## src/rtl/dcache_port_arbiter_pkg.sv

```systemverilog
// rtl/dcache_port_arbiter_pkg.sv - shared types for the D$ port arbiter (optional DCP_STORE_FWD_EN)
`ifndef LSQSZ
`define LSQSZ 16
`endif

package dcache_port_arbiter_pkg;

  localparam int LD_TAG_W_DEF = $clog2(`LSQSZ);

  typedef enum logic [1:0] {
    SZ_B = 2'd0,
    SZ_H = 2'd1,
    SZ_W = 2'd2,
    SZ_D = 2'd3
  } dcp_size_e;

  typedef struct packed {
    logic [15:0] addr;
    logic [63:0] data;
    logic [1:0]  size;
  } wb_entry_t;

  typedef enum logic [1:0] {
    S_IDLE  = 2'd0,
    S_ISSUE = 2'd1,
    S_WAIT  = 2'd2
  } dcp_state_e;

  typedef struct packed {
    logic        we;
    logic [15:0] addr;
    logic [63:0] data;
    logic [1:0]  size;
  } dc_req_t;

  // Hazard granularity is the 8-byte block: any size, any offset inside it.
  function automatic logic same_block(input logic [15:0] a, input logic [15:0] b);
    return a[15:3] == b[15:3];
  endfunction

endpackage

```

## src/rtl/dcp_write_buffer.sv

```systemverilog
// rtl/dcp_write_buffer.sv - store write-buffer FIFO with block-match and (DCP_STORE_FWD_EN) exact-match lookup
module dcp_write_buffer
  import dcache_port_arbiter_pkg::*;
#(
  parameter  int DEPTH = 4,
  localparam int PTR_W = $clog2(DEPTH),
  localparam int CNT_W = $clog2(DEPTH) + 1
) (
  input  logic             clk_i,
  input  logic             rst_ni,
  input  logic             push_i,
  input  wb_entry_t        push_entry_i,
  input  logic             pop_i,
  input  logic [15:0]      lkp_addr_i,
`ifdef DCP_STORE_FWD_EN
  input  logic [1:0]       lkp_size_i,
  output logic             fwd_hit_o,
  output logic [63:0]      fwd_data_o,
`endif
  output wb_entry_t        head_o,
  output logic             full_o,
  output logic             empty_o,
  output logic             blk_hit_o,
  output logic [CNT_W-1:0] count_o
);

  wb_entry_t        mem_q [DEPTH];
  logic [PTR_W-1:0] wr_ptr_q;
  logic [PTR_W-1:0] rd_ptr_q;
  logic [CNT_W-1:0] count_q;
  logic [PTR_W-1:0] idx;

  always_ff @(posedge clk_i or negedge rst_ni) begin
    if (!rst_ni) begin
      wr_ptr_q <= '0;
      rd_ptr_q <= '0;
      count_q  <= '0;
      for (int i = 0; i < DEPTH; i++) mem_q[i] <= '0;
    end else begin
      if (push_i) begin
        mem_q[wr_ptr_q] <= push_entry_i;
        wr_ptr_q        <= wr_ptr_q + 1'b1;
      end
      if (pop_i) rd_ptr_q <= rd_ptr_q + 1'b1;
      if (push_i && !pop_i)      count_q <= count_q + 1'b1;
      else if (!push_i && pop_i) count_q <= count_q - 1'b1;
    end
  end

  assign full_o  = (count_q == CNT_W'(DEPTH));
  assign empty_o = (count_q == '0);
  assign head_o  = mem_q[rd_ptr_q];
  assign count_o = count_q;

  // Walk oldest to youngest so the last exact match seen is the youngest.
  always_comb begin
    blk_hit_o  = 1'b0;
    idx        = '0;
`ifdef DCP_STORE_FWD_EN
    fwd_hit_o  = 1'b0;
    fwd_data_o = '0;
`endif
    for (int k = 0; k < DEPTH; k++) begin
      idx = rd_ptr_q + PTR_W'(k);
      if (CNT_W'(k) < count_q) begin
        if (same_block(mem_q[idx].addr, lkp_addr_i)) blk_hit_o = 1'b1;
`ifdef DCP_STORE_FWD_EN
        if (mem_q[idx].addr == lkp_addr_i && mem_q[idx].size == lkp_size_i) begin
          fwd_hit_o  = 1'b1;
          fwd_data_o = mem_q[idx].data;
        end
`endif
      end
    end
  end

endmodule

```

## src/rtl/dcache_port_arbiter.sv

```systemverilog
// rtl/dcache_port_arbiter.sv - single D$ port owner: write buffer drains vs loads (store forwarding under DCP_STORE_FWD_EN)
module dcache_port_arbiter
  import dcache_port_arbiter_pkg::*;
#(
  parameter  int WB_DEPTH   = 4,
  parameter  int STARVE_MAX = 8,
  parameter  int LD_TAG_W   = LD_TAG_W_DEF,
  localparam int CNT_W      = $clog2(WB_DEPTH) + 1
) (
  input  logic                clk_i,
  input  logic                rst_ni,
  input  logic                except_i,
  input  logic                st_valid_i,
  input  logic [15:0]         st_addr_i,
  input  logic [63:0]         st_data_i,
  input  logic [1:0]          st_size_i,
  output logic                st_ready_o,
  input  logic                ld_valid_i,
  input  logic [15:0]         ld_addr_i,
  input  logic [1:0]          ld_size_i,
  input  logic [LD_TAG_W-1:0] ld_tag_i,
  output logic                ld_ready_o,
  output logic                ld_resp_valid_o,
  output logic [LD_TAG_W-1:0] ld_resp_tag_o,
  output logic [63:0]         ld_resp_data_o,
  output logic                dc_req_valid_o,
  input  logic                dc_req_ready_i,
  output logic                dc_req_we_o,
  output logic [15:0]         dc_req_addr_o,
  output logic [63:0]         dc_req_data_o,
  output logic [1:0]          dc_req_size_o,
  input  logic                dc_resp_valid_i,
  input  logic [63:0]         dc_resp_data_i,
  output logic [CNT_W-1:0]    wb_count_o
);

  localparam int STV_W = $clog2(STARVE_MAX + 1);

  dcp_state_e          state_q;
  dc_req_t             req_q;
  logic [LD_TAG_W-1:0] req_tag_q;
  logic                squash_q;
  logic [STV_W-1:0]    starve_q;
  logic [STV_W-1:0]    starve_d;
  logic                ld_resp_valid_q;
  logic [LD_TAG_W-1:0] ld_resp_tag_q;
  logic [63:0]         ld_resp_data_q;

  wb_entry_t  wb_push_entry;
  wb_entry_t  wb_head;
  logic       wb_push, wb_pop, wb_full, wb_empty, wb_blk_hit;
  logic       force_st, grant_ld, grant_st, fwd_ld, issue;
`ifdef DCP_STORE_FWD_EN
  logic        fwd_hit;
  logic [63:0] fwd_data;
`endif

  assign wb_push_entry = '{addr: st_addr_i, data: st_data_i, size: st_size_i};
  assign wb_push       = st_valid_i & ~wb_full;
  // The head entry is only retired once D$ acknowledges it, so it keeps guarding hazards.
  assign wb_pop        = (state_q == S_WAIT) & dc_resp_valid_i & req_q.we;

  dcp_write_buffer #(.DEPTH(WB_DEPTH)) u_wb (
    .clk_i        (clk_i),
    .rst_ni       (rst_ni),
    .push_i       (wb_push),
    .push_entry_i (wb_push_entry),
    .pop_i        (wb_pop),
    .lkp_addr_i   (ld_addr_i),
`ifdef DCP_STORE_FWD_EN
    .lkp_size_i   (ld_size_i),
    .fwd_hit_o    (fwd_hit),
    .fwd_data_o   (fwd_data),
`endif
    .head_o       (wb_head),
    .full_o       (wb_full),
    .empty_o      (wb_empty),
    .blk_hit_o    (wb_blk_hit),
    .count_o      (wb_count_o)
  );

  always_comb begin
    force_st = ~wb_empty & (wb_full | (starve_q >= STV_W'(STARVE_MAX)));
    grant_ld = 1'b0;
    grant_st = 1'b0;
    fwd_ld   = 1'b0;
    if (state_q == S_IDLE) begin
`ifdef DCP_STORE_FWD_EN
      fwd_ld   = ld_valid_i & ~except_i & ~force_st & fwd_hit;
`endif
      grant_ld = ld_valid_i & ~except_i & ~force_st & ~wb_blk_hit;
      grant_st = ~wb_empty & ~grant_ld;
    end
  end

  always_comb begin
    starve_d = starve_q;
    if (grant_st)
      starve_d = '0;
    else if (grant_ld && !wb_empty && starve_q < STV_W'(STARVE_MAX))
      starve_d = starve_q + 1'b1;
  end

  always_ff @(posedge clk_i or negedge rst_ni) begin
    if (!rst_ni) begin
      state_q         <= S_IDLE;
      req_q           <= '0;
      req_tag_q       <= '0;
      squash_q        <= 1'b0;
      starve_q        <= '0;
      ld_resp_valid_q <= 1'b0;
      ld_resp_tag_q   <= '0;
      ld_resp_data_q  <= '0;
    end else begin
      starve_q        <= starve_d;
      ld_resp_valid_q <= 1'b0;
      case (state_q)
        S_IDLE: begin
          if (grant_ld) begin
            req_q     <= '{we: 1'b0, addr: ld_addr_i, data: 64'd0, size: ld_size_i};
            req_tag_q <= ld_tag_i;
            state_q   <= S_ISSUE;
          end else if (grant_st) begin
            req_q   <= '{we: 1'b1, addr: wb_head.addr, data: wb_head.data, size: wb_head.size};
            state_q <= S_ISSUE;
          end
          if (fwd_ld) begin
`ifdef DCP_STORE_FWD_EN
            ld_resp_valid_q <= 1'b1;
            ld_resp_tag_q   <= ld_tag_i;
            ld_resp_data_q  <= fwd_data;
`endif
          end
        end
        S_ISSUE: begin
          if (except_i && !req_q.we) squash_q <= 1'b1;
          if (dc_req_ready_i) state_q <= S_WAIT;
        end
        S_WAIT: begin
          if (except_i && !req_q.we) squash_q <= 1'b1;
          if (dc_resp_valid_i) begin
            state_q  <= S_IDLE;
            squash_q <= 1'b0;
            if (!req_q.we) begin
              ld_resp_valid_q <= ~squash_q & ~except_i;
              ld_resp_tag_q   <= req_tag_q;
              ld_resp_data_q  <= dc_resp_data_i;
            end
          end
        end
        default: state_q <= S_IDLE;
      endcase
    end
  end

  assign issue           = (state_q == S_ISSUE);
  assign dc_req_valid_o  = issue;
  assign dc_req_we_o     = issue & req_q.we;
  assign dc_req_addr_o   = issue ? req_q.addr : 16'd0;
  assign dc_req_data_o   = issue ? req_q.data : 64'd0;
  assign dc_req_size_o   = issue ? req_q.size : 2'd0;
  assign st_ready_o      = rst_ni & ~wb_full;
  assign ld_ready_o      = rst_ni & (grant_ld | fwd_ld);
  assign ld_resp_valid_o = ld_resp_valid_q;
  assign ld_resp_tag_o   = ld_resp_tag_q;
  assign ld_resp_data_o  = ld_resp_data_q;

endmodule

```

## config.mk

```make
export PLATFORM = ihp-sg13g2
export DESIGN_NAME = dcache_port_arbiter
export DESIGN_NICKNAME = d
export VERILOG_FILES = /design/src/rtl/dcache_port_arbiter_pkg.sv /design/src/rtl/dcp_write_buffer.sv /design/src/rtl/dcache_port_arbiter.sv
export SDC_FILE = /design/constraint.sdc
export NUM_CORES = 1
export LEC_CHECK = 0
export CAP_MARGIN = 20
export CORE_AREA = 18 18 434 437
export DETAILED_ROUTE_END_ITERATION = 10
export DIE_AREA = 0 0 452 455
export DONT_BUFFER_PORTS = 1
export GPL_TIMING_DRIVEN = 0
export SETUP_SLACK_MARGIN = 0.05
export SYNTH_ARGS = -nofsm -noshare
export SYNTH_HDL_FRONTEND = slang
export SYNTH_SLANG_ARGS = --single-unit
```

## constraint.sdc

```tcl
create_clock -name clk_i -period 2 [get_ports clk_i]
set_clock_uncertainty 0.05 [all_clocks]
set_input_delay 0 -clock clk_i [delete_from_list [all_inputs] [get_ports clk_i]]
set_output_delay 0 -clock clk_i [all_outputs]
set_load 0.01 [all_outputs]
```

==> summary.md <==
The number of cells on the worst reg-to-reg path is 19. The die is 452 um wide. For the clock sink total, the log shows 498. The tools report the post-route worst hold slack as -200 ps.

Across all register-to-register paths, the minimum setup slack is -390 ps. The buffer levels on the longest clock path was 3; the via count was 14800. For the share of power burned in the clock network, the log shows 18.9%.

The via count of the first global-routing pass was 16200; the mean cell area of the mapped netlist was 24.7 um^2. The clock latency at the later pin of the worst-skew pair came out at 360 ps. The switching share of total power is 24.9%, and the global-route usage over all layers is 6.63%. For the core box area, the log shows 173000 um^2. The flow ran to the end, but the final reports show violations.

Of the synthesized area, sequential elements account for 56.9%. The post-DP HPWL came out at 77200 um. In this run the critical register-to-register path is captured at req_tag_q[2]$_DFFE_PN0P_. The synthesized netlist occupies a cell area of 42900 um^2. 0 antenna diodes ended up in the layout. Pin placement for this block handled 333 I/O pins. The number of failing hold endpoints at the final stage came out at 142. In this run the core area contains 110 standard-cell rows. The first-pass GRT wire length was 149000 um; the net count after synthesis was 1911. Number of max-slew violations in the final report: 0. The congestion estimate from routability-driven global placement came to 0.491. The max-fanout violation count was 3; the count of antenna-violating nets left after detailed routing was 0.

The internal portion of the total power is 36.3 mW. Total of flip-flops plus latches after synthesis: 498. The checks that failed: hold timing, fanout limit, setup timing. The filler cell count is 10700. The final critical-path setup slack is -393 ps, and the final clock period utilization by the worst path is 120%. In this run the power density over the cells is 902 nW/um^2.

Cells with a size suffix above 1 make up 16.8% of the layout. At the worst endpoint, the arrival time is 2560 ps. The net count of the finished layout is 2331. The maximum achievable frequency is 0.418 GHz. Clock-pin slew was measured on the worst setup and hold paths at 30 ps.

The final critical delay including setup and external delays is 2390 ps. After the first detailed-routing iteration, the DRC count stood at 673. In this run the tightest slew margin relative to its limit is 49.6%.

The depth of the CTS H-tree is 4. The effective utilization at floorplan was 24.8%. The number of antenna violations at the first check in global routing is 8, and the number of instances in the synthesized netlist is 1736. The maximum fanout count along the critical path is 8. The tools report the category of the worst setup path capture point as a register. In this run the vertical extent of the chip is 455 um. The synthesis warning total came out at 1. The critical path startpoint was u_wb.rd_ptr_q[0]$_DFFE_PN0P_. Worst setup path endpoint: req_tag_q[2]$_DFFE_PN0P_.

For this run, the detailed router's first-pass iteration total came to 4. The routed design has 107000 um of wire. The worst register-to-register path begins at u_wb.rd_ptr_q[0]$_DFFE_PN0P_. Counting distinct cell types in the post-synthesis netlist gives 33. In this run the clock root is driven by a sg13g2_buf_16. Summing all multi-input logic gate instances after layout gives 16700 um^2. Summed over all layers, the global routing overflow is 0. The total power after layout is 48.4 mW, and the relative area change from synthesis to final layout is 25.0%.

The data required time at the worst endpoint came out at 2160 ps. Share of total power in sequential cells: 46.1%. The worst setup path is of the reg -> reg kind. Before CTS, the worst setup slack after placement is -1900 ps. Across the VDD grid, the largest voltage drop is 0.0424 V. The tools report the static leakage power as 7970 nW.

For the total number of tap cells, the log shows 0. The die covers 206000 um^2. At the pin with the least slew margin, the transition time is 1260 ps. Setup violations remaining at the end of the flow were counted as 93. After detailed routing, the number of vias per cell comes to 6.88. The run gives 80 as the number of CTS-inserted buffers. The min-delay analysis places its worst path in the category in -> async. The post-detailed-route DRC marker count was 0. The number of max-cap violations is 0. STA classifies the critical path startpoint as a register.

The pin count of the biggest net entering global routing was 483; the final routed wire length divided by cell count was 49.8 um. In this run the tool buffered the top-level ports with 0 buffer cells. TritonCTS built the clock tree. The sequential cells in the finished layout cover a total of 24400 um^2.

Setup repair after global routing could not meet its margin everywhere. The analysis attributes to net switching a power of 12.0 mW. The part of the power in combinational logic was 35.0%.
logic make-up (layout without fill, tap and decap cells):
group	after synthesis	in the layout	synth area share, %
AO/OA/AOI/OAI	103	103	2.40
buffers and inverters	212	633	4.87
XOR/XNOR	57	57	1.93
multiplexers	551	551	27.6
AND/OR/NAND/NOR	315	315	6.32
flip-flops	498	498	56.9
layout make-up:
type / instances / share of cell area (%)
inverter: 60 / 0.616
sequential: 498 / 45.5
buffer: 145 / 3.83
timing repair buffer: 345 / 12.0
clock buffer: 83 / 6.94
multi-input combinational: 1026 / 31.1
power by group through the flow:
stage / registers (mW) / clock network, mW / logic, mW
global placement: 22.3 / 0 / 13.1
detailed placement: 22.3 / 0 / 14.0
finish: 22.3 / 9.15 / 16.9
global route: 22.7 / 9.61 / 18.2
CTS: 22.3 / 9.23 / 16.3
floorplan: 21.6 / 0 / 10.5
critical path, cell delays in order (launching register included):
cell	delay, ps
sg13g2_dfrbpq_2	190
sg13g2_buf_8	80
sg13g2_buf_16	70
sg13g2_buf_1	90
sg13g2_buf_8	90
sg13g2_buf_8	100
sg13g2_mux4_1	250
sg13g2_xnor2_1	80
sg13g2_nand4_1	210
sg13g2_nor2_2	170
sg13g2_nand4_1	120
sg13g2_nand3b_1	100
sg13g2_nor2_2	50
sg13g2_buf_8	90
sg13g2_buf_1	80
sg13g2_buf_8	70
sg13g2_buf_8	80
sg13g2_buf_16	80
sg13g2_buf_16	70
sg13g2_mux2_1	130
cell usage after synthesis:
| master | instances | area, um^2 |
|---|---|---|
| sg13g2_buf_1 | 83 | 602 |
| sg13g2_nor2_1 | 24 | 174 |
| sg13g2_nand3b_1 | 16 | 203 |
| sg13g2_a21o_1 | 1 | 12.7 |
| sg13g2_nor2b_1 | 3 | 27.2 |
| sg13g2_nor3_1 | 7 | 63.5 |
| sg13g2_nand4_1 | 9 | 98.0 |
| sg13g2_o21ai_1 | 61 | 553 |
| sg13g2_or2_1 | 2 | 18.1 |
| sg13g2_mux4_1 | 91 | 3470 |
| sg13g2_mux2_1 | 460 | 8350 |
| sg13g2_nand2_1 | 120 | 871 |
| sg13g2_inv_2 | 1 | 7.26 |
| sg13g2_and3_1 | 2 | 25.4 |
| sg13g2_xnor2_1 | 41 | 595 |
| sg13g2_nor2_2 | 1 | 10.9 |
| sg13g2_a21oi_2 | 11 | 160 |
| sg13g2_nand3_1 | 22 | 200 |
| sg13g2_a221oi_1 | 3 | 43.5 |
| sg13g2_xor2_1 | 16 | 232 |
| sg13g2_buf_16 | 6 | 272 |
| sg13g2_dfrbpq_1 | 498 | 24400 |
| sg13g2_buf_2 | 39 | 354 |
| sg13g2_nor4_1 | 7 | 76.2 |
| sg13g2_inv_1 | 59 | 321 |
| sg13g2_a22oi_1 | 7 | 75.9 |
| sg13g2_a21oi_1 | 20 | 181 |
| sg13g2_and4_1 | 1 | 14.5 |
| sg13g2_buf_4 | 4 | 58.1 |
| sg13g2_nand2b_1 | 7 | 63.5 |
| sg13g2_nor4_2 | 1 | 21.8 |
| sg13g2_buf_8 | 20 | 472 |
| sg13g2_and2_1 | 93 | 844 |
sequential cells by signal, indices dropped and copies added (netlist names):
| register | flops |
|---|---|
| state_q | 2 |
| u_wb.wr_ptr_q | 2 |
| ld_resp_tag_o | 4 |
| squash_q | 1 |
| u_wb.mem_q | 328 |
| req_tag_q | 4 |
| u_wb.rd_ptr_q | 2 |
| starve_q | 4 |
| req_q | 83 |
| ld_resp_valid_o | 1 |
| ld_resp_data_o | 64 |
| u_wb.count_o | 3 |
worst min path at each step:
stage / slack (ps) / end
after floorplan: 10 / ld_resp_valid_o$_DFF_PN0_
after global placement: 50 / req_q[67]$_DFFE_PN0P_
after detailed placement: 50 / req_q[68]$_DFFE_PN0P_
after CTS: 2 / ld_resp_data_o[42]$_DFFE_PN0P_
after global routing: 20 / u_wb.mem_q[202]$_DFFE_PN0P_
final: -200 / u_wb.mem_q[205]$_DFFE_PN0P_
cells in the final DEF, fill, tap and decap left out, types with 58 or more instances in the layout:
cell,n
sg13g2_dlygate4sd3_1,175
sg13g2_o21ai_1,61
sg13g2_inv_1,58
sg13g2_mux2_1,460
sg13g2_dfrbpq_1,494
sg13g2_mux4_1,91
sg13g2_buf_8,61
sg13g2_and2_1,91
sg13g2_nand2_1,73
sg13g2_buf_1,124
sg13g2_buf_16,134
through the flow:
step,utilization (%),instance area [um^2],TNS [ps],cells
global route,31.0,53600,-40790,2157
detailed placement,25.2,43600,-301160,1842
CTS,30.4,52600,-23100,2130
floorplan,-,42900,0,1736
finish,31.0,53600,-27760,2157
global placement,24.8,42900,-43350,1736
what timing repair did:
item / 4_1_cts / 5_1_grt
gates resized for setup: 298 / 111
endpoints found under the setup margin: 468 / 401
setup buffers: 35 / 31
hold buffers: 174 / 1
cloned: 0 / 0
hold endpoints to repair: 426 / 29
pin swaps: 37 / 21
per-layer routing:
metal	up-vias	GRT usage, %	wire length [um]
Metal1	7473	-	-
Metal2	7187	15.4	55600
Metal3	160	11.4	50600
Metal4	14	0.0220	1110
Metal5	-	0	92
No activity file was read; power rests on OpenSTA's default activity.
